==> src/rtl/mm_pkg.sv <==
// Shared types and helpers for the fixed-point GEMM engine.
// Holds FSM encoding, accumulator sizing and saturation limits.
package mm_pkg;

  typedef enum logic [2:0] {
    IDLE,
    FETCH,
    DRAIN,
    WRITE,
    DONE
  } state_e;

  // Wide enough that K products of 2*dw bits plus a preload never wrap
  function automatic int acc_width(input int dw, input int k);
    return 2 * dw + $clog2(k) + 1;
  endfunction

  function automatic longint sat_max(input int dw);
    return (longint'(1) << (dw - 1)) - 1;
  endfunction

  function automatic longint sat_min(input int dw);
    return -(longint'(1) << (dw - 1));
  endfunction

endpackage

==> src/rtl/mm_mac_sat.sv <==
// Signed MAC with load/accumulate, Q-format rescale and saturation.
// Result and saturation flag are combinational from the accumulator.
module mm_mac_sat
  import mm_pkg::*;
#(
  parameter int DW   = 32,
  parameter int FRAC = 16,
  parameter int K    = 5
) (
  input  logic          clk,
  input  logic          rst,
  input  logic          en_i,
  input  logic          first_i,
  input  logic          acc_mode_i,
  input  logic [DW-1:0] x_i,
  input  logic [DW-1:0] y_i,
  input  logic [DW-1:0] z_i,
  output logic [DW-1:0] result_o,
  output logic          sat_o
);

  localparam int AW = acc_width(DW, K);
  localparam logic signed [AW-1:0] SMAX = AW'(sat_max(DW));
  localparam logic signed [AW-1:0] SMIN = AW'(sat_min(DW));

  logic signed [2*DW-1:0] prod;
  logic signed [AW-1:0]   prod_w;
  logic signed [AW-1:0]   init_w;
  logic signed [AW-1:0]   acc_q;
  logic signed [AW-1:0]   acc_d;
  logic signed [AW-1:0]   shifted;
  logic                   hi;
  logic                   lo;

  assign prod   = $signed(x_i) * $signed(y_i);
  assign prod_w = AW'(prod);
  assign init_w = acc_mode_i ? (AW'($signed(z_i)) <<< FRAC) : '0;

  // First MAC of an element reloads, later ones accumulate
  always_comb begin
    acc_d = acc_q;
    if (en_i) begin
      acc_d = (first_i ? init_w : acc_q) + prod_w;
    end
  end

  // Accumulator register
  always_ff @(posedge clk or negedge rst) begin
    if (!rst) acc_q <= '0;
    else      acc_q <= acc_d;
  end

  assign shifted = acc_q >>> FRAC;
  assign hi      = shifted > SMAX;
  assign lo      = shifted < SMIN;
  assign sat_o   = hi | lo;

  // Clamp to the signed element range
  always_comb begin
    result_o = shifted[DW-1:0];
    if (hi) result_o = SMAX[DW-1:0];
    if (lo) result_o = SMIN[DW-1:0];
  end

endmodule

==> src/rtl/matrix_multiplier_fxp.sv <==
// Fixed-point GEMM sequencer: Z = X*Y (+Z) over external sync RAMs.
// Holds the FSM, index counters and address generation.
module matrix_multiplier_fxp
  import mm_pkg::*;
#(
  parameter int ADDR_WIDTH    = 32,
  parameter int DATA_WIDTH    = 32,
  parameter int FRAC_BITS     = 16,
  parameter int X_ROWS        = 5,
  parameter int X_COLS_Y_ROWS = 5,
  parameter int Y_COLS        = 5
) (
  input  logic                  clk,
  input  logic                  rst,
  input  logic                  start,
  input  logic                  accumulate,
  output logic                  busy,
  output logic                  done,
  output logic                  overflow,
  output logic [ADDR_WIDTH-1:0] x_addr,
  input  logic [DATA_WIDTH-1:0] x_data,
  output logic [ADDR_WIDTH-1:0] y_addr,
  input  logic [DATA_WIDTH-1:0] y_data,
  output logic [ADDR_WIDTH-1:0] z_addr,
  output logic                  z_ren,
  input  logic [DATA_WIDTH-1:0] z_rdata,
  output logic [DATA_WIDTH-1:0] z_wdata,
  output logic                  z_wen
);

  localparam logic [ADDR_WIDTH-1:0] M1 = ADDR_WIDTH'(X_ROWS - 1);
  localparam logic [ADDR_WIDTH-1:0] K1 = ADDR_WIDTH'(X_COLS_Y_ROWS - 1);
  localparam logic [ADDR_WIDTH-1:0] N1 = ADDR_WIDTH'(Y_COLS - 1);
  localparam logic [ADDR_WIDTH-1:0] KA = ADDR_WIDTH'(X_COLS_Y_ROWS);
  localparam logic [ADDR_WIDTH-1:0] NA = ADDR_WIDTH'(Y_COLS);

  state_e                  state_q, state_d;
  logic [ADDR_WIDTH-1:0]   i_q, i_d;
  logic [ADDR_WIDTH-1:0]   j_q, j_d;
  logic [ADDR_WIDTH-1:0]   k_q, k_d;
  logic                    mode_q, mode_d;
  logic                    ovf_q, ovf_d;
  logic                    mac_en_q;
  logic                    mac_first_q;
  logic [ADDR_WIDTH-1:0]   x_addr_q;
  logic [ADDR_WIDTH-1:0]   y_addr_q;
  logic [ADDR_WIDTH-1:0]   z_addr_q;
  logic [ADDR_WIDTH-1:0]   z_cur;
  logic [DATA_WIDTH-1:0]   result;
  logic                    sat;

  assign z_cur    = i_q * NA + j_q;
  assign overflow = ovf_q;

  // Next state, counters and strobes; addresses hold outside use
  always_comb begin
    state_d = state_q;
    i_d     = i_q;
    j_d     = j_q;
    k_d     = k_q;
    mode_d  = mode_q;
    ovf_d   = ovf_q;
    busy    = 1'b0;
    done    = 1'b0;
    z_ren   = 1'b0;
    z_wen   = 1'b0;
    z_wdata = '0;
    x_addr  = x_addr_q;
    y_addr  = y_addr_q;
    z_addr  = z_addr_q;
    unique case (state_q)
      IDLE: begin
        if (start) begin
          mode_d  = accumulate;
          ovf_d   = 1'b0;
          i_d     = '0;
          j_d     = '0;
          k_d     = '0;
          state_d = FETCH;
        end
      end
      FETCH: begin
        busy   = 1'b1;
        x_addr = i_q * KA + k_q;
        y_addr = k_q * NA + j_q;
        if (k_q == '0 && mode_q) begin
          z_ren  = 1'b1;
          z_addr = z_cur;
        end
        if (k_q == K1) begin
          k_d     = '0;
          state_d = DRAIN;
        end else begin
          k_d = k_q + 1'b1;
        end
      end
      DRAIN: begin
        busy    = 1'b1;
        state_d = WRITE;
      end
      WRITE: begin
        busy    = 1'b1;
        z_wen   = 1'b1;
        z_addr  = z_cur;
        z_wdata = result;
        if (sat) ovf_d = 1'b1;
        state_d = FETCH;
        if (j_q == N1) begin
          j_d = '0;
          if (i_q == M1) begin
            i_d     = '0;
            state_d = DONE;
          end else begin
            i_d = i_q + 1'b1;
          end
        end else begin
          j_d = j_q + 1'b1;
        end
      end
      DONE: begin
        done    = 1'b1;
        state_d = IDLE;
      end
      default: state_d = IDLE;
    endcase
  end

  // State, indices and held addresses
  always_ff @(posedge clk or negedge rst) begin
    if (!rst) begin
      state_q     <= IDLE;
      i_q         <= '0;
      j_q         <= '0;
      k_q         <= '0;
      mode_q      <= 1'b0;
      ovf_q       <= 1'b0;
      mac_en_q    <= 1'b0;
      mac_first_q <= 1'b0;
      x_addr_q    <= '0;
      y_addr_q    <= '0;
      z_addr_q    <= '0;
    end else begin
      state_q     <= state_d;
      i_q         <= i_d;
      j_q         <= j_d;
      k_q         <= k_d;
      mode_q      <= mode_d;
      ovf_q       <= ovf_d;
      mac_en_q    <= (state_q == FETCH);
      mac_first_q <= (state_q == FETCH) && (k_q == '0);
      x_addr_q    <= x_addr;
      y_addr_q    <= y_addr;
      z_addr_q    <= z_addr;
    end
  end

  mm_mac_sat #(
    .DW   (DATA_WIDTH),
    .FRAC (FRAC_BITS),
    .K    (X_COLS_Y_ROWS)
  ) u_mac (
    .clk        (clk),
    .rst        (rst),
    .en_i       (mac_en_q),
    .first_i    (mac_first_q),
    .acc_mode_i (mode_q),
    .x_i        (x_data),
    .y_i        (y_data),
    .z_i        (z_rdata),
    .result_o   (result),
    .sat_o      (sat)
  );

endmodule

==> config.mk <==
export PLATFORM = ihp-sg13g2
export DESIGN_NAME = matrix_multiplier_fxp
export DESIGN_NICKNAME = d
export VERILOG_FILES = /design/src/rtl/mm_pkg.sv /design/src/rtl/mm_mac_sat.sv /design/src/rtl/matrix_multiplier_fxp.sv
export SDC_FILE = /design/constraint.sdc
export NUM_CORES = 2
export LEC_CHECK = 0
export ABC_AREA = 1
export BUFFER_PORTS_ARGS = -buffer_cell sg13g2_buf_2
export CORE_MARGIN = 20
export CORE_UTILIZATION = 60
export CTS_CLUSTER_DIAMETER = 60
export CTS_CLUSTER_SIZE = 7
export DETAILED_ROUTE_END_ITERATION = 10
export GPL_ROUTABILITY_DRIVEN = 0
export GPL_TIMING_DRIVEN = 0
export PLACE_DENSITY = 0.8
export SLEW_MARGIN = 20
export SYNTH_ARGS = -nofsm -noshare
export SYNTH_HDL_FRONTEND = slang
export SYNTH_SLANG_ARGS = --single-unit
export TNS_END_PERCENT = 5
==> constraint.sdc <==
create_clock -name clk -period 5.4 [get_ports clk]
set_clock_uncertainty 0.15 [all_clocks]
set_input_delay 0.54 -clock clk [delete_from_list [all_inputs] [get_ports clk]]
set_output_delay 0.54 -clock clk [all_outputs]
set_load 0.05 [all_outputs]
* Word-level counts from Yosys, hierarchy flattened
Cells that the tools add are included.
** Storage, ports and cells
- Output and inout bits :: 133
- Flip-flop bits (word level) :: 267
- Input bits :: 100
- Logic and storage cells :: 79
** Cells by class
- Eq/ne operators :: 11
- Multipliers :: 3
- Mux-type cells :: 30
- Bitwise logic cells :: 1
- Magnitude comparators :: 2
- Reduce and logical (&&, ||, !) cells :: 13
- Add/subtract/negate cells :: 7
** Operators with widths (number)
- $mux W32 :: 11
- $pmux W32 S2 :: 4
- $mux W68 :: 2
- $add A32 B1 Y32 const B :: 3
- $add A32 B32 Y32 :: 3
- $eq A32 B3 Y1 const B :: 3
- $add A68 B64 Y68 :: 1
- $mul A32 B3 Y32 const B :: 2
- $mul A32 B32 Y64 :: 1
- $gt A52 B32 Y1 const B :: 1
- $lt A52 B32 Y1 const B :: 1
- $logic_not A32 Y1 :: 1
- $mux W3 :: 4
- $pmux W3 S4 :: 1
- $ne A2 B2 Y1 const B :: 4
- $reduce_and A2 Y1 :: 4
- $mux W1 :: 7
- $eq A3 B2 Y1 const B :: 2
- $reduce_and A3 Y1 :: 2
- $reduce_bool A2 Y1 :: 2
- $eq A3 B1 Y1 const B :: 1
- $eq A3 B3 Y1 const B :: 1
- $logic_not A3 Y1 :: 1
- $reduce_or A3 Y1 :: 1
- other kinds (3) :: 4

* Depth between registers and ports, before layout
- Depth after elaboration :: 4
- Gate-level depth with buffers :: 82
- Mapped depth without buffers :: 78

* Hierarchy
A second synthesis with hierarchy kept.
** Unflattened totals
- Cells, all modules :: 10914
- Area total of the unflattened synthesis :: 119106.9 um2
** By module, submodules not included
- mm_mac_sat :: cells an instance 8717, area each 91189.1 um2, seq. area each 3331.2 um2, instances 1
- matrix_multiplier_fxp :: cells an instance 2197, area each 27917.8 um2, seq. area each 9748.8 um2, instances 1

* Worst setup path after synthesis
No wires, ideal clock.
- Kind :: register to output
- Start point :: reg i_q[1]
- End point :: out x_addr[31]
- Data required time :: 4.710 ns
- Cell stages (with the launch flop) :: 58
- Path buffers :: 1
- Slack :: 0.162 ns
- Data arrival time :: 4.548 ns
- Cells stage by stage :: dfrbpq_1 -> buf_8 -> xor2_1 -> nor2b_1 -> a21oi_1 -> a21oi_1 -> a21oi_2 -> nand2b_1 -> o21ai_1 -> nand2_1 -> o21ai_1 -> a21o_2 -> nand2_1 -> o21ai_1 -> nand2_1 -> o21ai_1 -> nand2_2 -> o21ai_1 -> (+22 left out) -> nand2_2 -> o21ai_1 -> nand2_1 -> o21ai_1 -> nand2_2 -> o21ai_1 -> nand2_1 -> nand2_2 -> nand2_2 -> nand2_2 -> a21oi_2 -> o21ai_1 -> o21ai_1 -> o21ai_1 -> nand2_1 -> o21ai_1 -> xnor2_1 -> a21oi_1
** Between the ends
- Word-level cells in the longest chain between the ends :: 3
** RTL lines
- start, declared :: line matrix_multiplier_fxp.sv:38 : logic [ADDR_WIDTH-1:0] i_q, i_d;
- start signal, assigned :: line matrix_multiplier_fxp.sv:144 : i_q <= i_d;
- $mul A32 B3 Y32 :: line matrix_multiplier_fxp.sv:84 : x_addr = i_q * KA + k_q;
- $add A32 B32 Y32 :: line matrix_multiplier_fxp.sv:84
- $mux W32 :: line matrix_multiplier_fxp.sv:71 : unique case (state_q)
- end, declared :: line matrix_multiplier_fxp.sv:20 : output logic [ADDR_WIDTH-1:0] x_addr,
Every way passes these cells.

* Final worst setup path
- Start point :: reg i_q[5]
- End point :: out x_addr[24]
Same word-level chain as after synthesis.

==> out/results.txt <==
io pins: 233
Mapped Cells: 10660
crit-path max cell delay: 250 ps
worst path bufs/invs: 17
initial antenna violation count: 0
CTS Hold Bufs: 0
Reg clk slew, reported paths: 30 ps
Max Slew Vio Count: 0
Vias/cell: 6.027
Fin Hold WS: 144.9 ps
Bufs on Longest Clock Path: 3
Setup WS post-layout: -1153 ps
post-synthesis sequential area ratio: 11.08%
largest net degree at the start of global routing: 11
register bit total from synthesis: 267
post-layout util: 67.29%
placed cell area: 0.1220 mm^2
DP HPWL: 242.3 mm
post-synthesis cell area: 0.1180 mm^2
FP Rows: 116
Synth top cells by count: 1859 x nand2_1, 1443 x xor2_1, 1238 x xnor2_1
Final setup viols: 57
DRT Wirelength: 292.0 mm
max frequency: 152.6 MHz
slew of the pin with the lowest slew margin: 459.2 ps
Post-Layout Inst Area: 0.1307 mm^2
Antenna diodes: 0
drc violations: 0
CTS buffer count: 51
failing checks: setup timing
die width: 483.5 um
Area growth syn-to-layout: 10.76%
gr usage total: 15.45%
crit end category: primary output
Routed WL per cell: 24.70 um
status: finished with violations
count leader, synth: nand2_1
GR Overflow Total: 0
top cells by area, synth: xor2_1 18%, xnor2_1 15%, nand2_1 11%
post-synth top area share: 17.75%
Critical Path Fanout Max: 3
synthesized net count: 10760
clock latency on the worst-skew pair: 280 ps
vias in the first global route: 66080
kind of critical path: reg -> out
max cap viols: 0
share of cells above drive strength 1: 9.610%
Hold Fails Final Rpt: 0
post-route ant nets: 0
final net count: 11910
worst hold path class: reg -> reg
unrepaired setup endpoints after global routing: true
max-fanout violation count: 0
pre-CTS worst setup slack: -1704 ps
WP data required: 4710 ps
most used cell, CP: o21ai_1
distinct cell type count after synthesis: 37
core area: 0.1943 mm^2
min cycle time layout: 6553 ps
cell taking the most area after synthesis: xor2_1
final critical-path share of the clock period: 121.4%
Total Die Area: 0.2338 mm^2
die height: 483.5 um
Slowest cell on crit path: xor2_1
Top FF cell, synth: dfrbpq_1
Tapcell Cnt: 0
TritonCTS clock tree: done
crit path DAT: 5860 ps
via count: 71240
CP delay by family, top: compound AO/OA/AOI/OAI gates
relative slew slack: 81.69%
PortBufs: 168
initial core utilization: 60.75%
Detailed Route Iter0 Violations: 4832
CTS Sinks: 267
Syn. warnings: 1
H-tree depth: 3
DRT Pass-1 Iters: 7
first-pass GRT wire length: 440.6 mm
Avg Cell Area, Syn: 11.08 um^2
root buffer cell: buf_16
Worst setup SP type: register
## tightest hold or removal path, delay by kind of cell (launching register included)
family	cells	cell delay (ps)
flip-flops	1	170
AND/OR/NAND/NOR	2	80
## what timing repair did
item | CTS | global route
resized for setup | 296 | 85
setup buffers | 546 | 93
pin swaps | 264 | 108
setup endpoints to repair | 57 | 88
cloned | 0 | 0
## final cells by class
class / instances / area (um^2)
Sequential cell: 267 / 13090
Buffer: 539 / 7722
Clock inverter: 7 / 52.62
Inverter: 1045 / 5819
Timing Repair Buffer: 1103 / 9542
Fill cell: 10020 / 63550
Multi-Input combinational cell: 8801 / 91860
Clock buffer: 59 / 2633
## kinds of logic (layout without fill, tap and decap cells)
logic type / after synthesis / after routing / synth area share, %
xor gates and xnor gates: 2681 / 2681 / 32.98
DFF: 267 / 267 / 11.08
muxes: 1 / 1 / 0.01537
buffers and inverters: 1587 / 2753 / 11.48
and+or+nand+nor: 4387 / 4387 / 29.93
AOI/OAI and AO/OA: 1732 / 1732 / 14.51
## final timing paths
check	cells after the start	start	to	slack, ps
worst min-delay path	2	u_mac.acc_q[67]$_DFFE_PN0P_	u_mac.acc_q[67]$_DFFE_PN0P_	140
min in group asynchronous	3	rst	u_mac.acc_q[15]$_DFFE_PN0P_	850
worst min register to register	2	u_mac.acc_q[67]$_DFFE_PN0P_	u_mac.acc_q[67]$_DFFE_PN0P_	140
max in group asynchronous	8	rst	x_addr_q[22]$_DFF_PN0_	2920
worst max register to register	64	mac_first_q$_DFF_PN0_	u_mac.acc_q[67]$_DFFE_PN0P_	-730
worst max-delay path	59	i_q[5]$_DFFE_PN0P_	x_addr[24]	-1150
## placed cells by master, fill, tap and decap left out, types with 61 or more instances in the layout
cell type and count:
a22oi_1 64, dfrbpq_1 264, nor2b_1 297, nand2b_1 323, xnor2_1 1238, and2_1 306
buf_2 325, nand2_2 251, buf_16 94, a21oi_1 906, a21o_1 331, nand2_1 1828
nor3_1 88, buf_1 1010, nand3_1 213, buf_8 155, xor2_1 1443, nor2_1 945
a21oi_2 61, inv_1 986, o21ai_1 365, buf_4 117
## layer usage
layer | wire, um | vias up | GRT usage (%)
Metal5 | 971 | - | 0.1323
Metal4 | 32480 | 74 | 2.490
Metal3 | 119200 | 3868 | 23.17
Metal2 | 139300 | 31860 | 37.58
Metal1 | - | 35450 | -
## sequential cells by signal, summed over array words and instances (netlist names)
register and flops:
mode_q 1, y_addr_q 32, x_addr_q 32, i_q 32, z_addr_q 32, mac_en_q 1, k_q 32, j_q 32
overflow 1, state_q 3, mac_first_q 1, u_mac.acc_q 68
## stage by stage
step | setup TNS, ps | cells
detailed placement | -42500 | 11170
CTS | -10840 | 11780
finish | -28510 | 11820
global placement | -8909 | 10820
global route | -51440 | 11820
floorplan | 0 | 10660
Power is left out: the tool's default activity adds up to more than one toggle a clock period on the data nets, which glitch-free logic cannot reach.
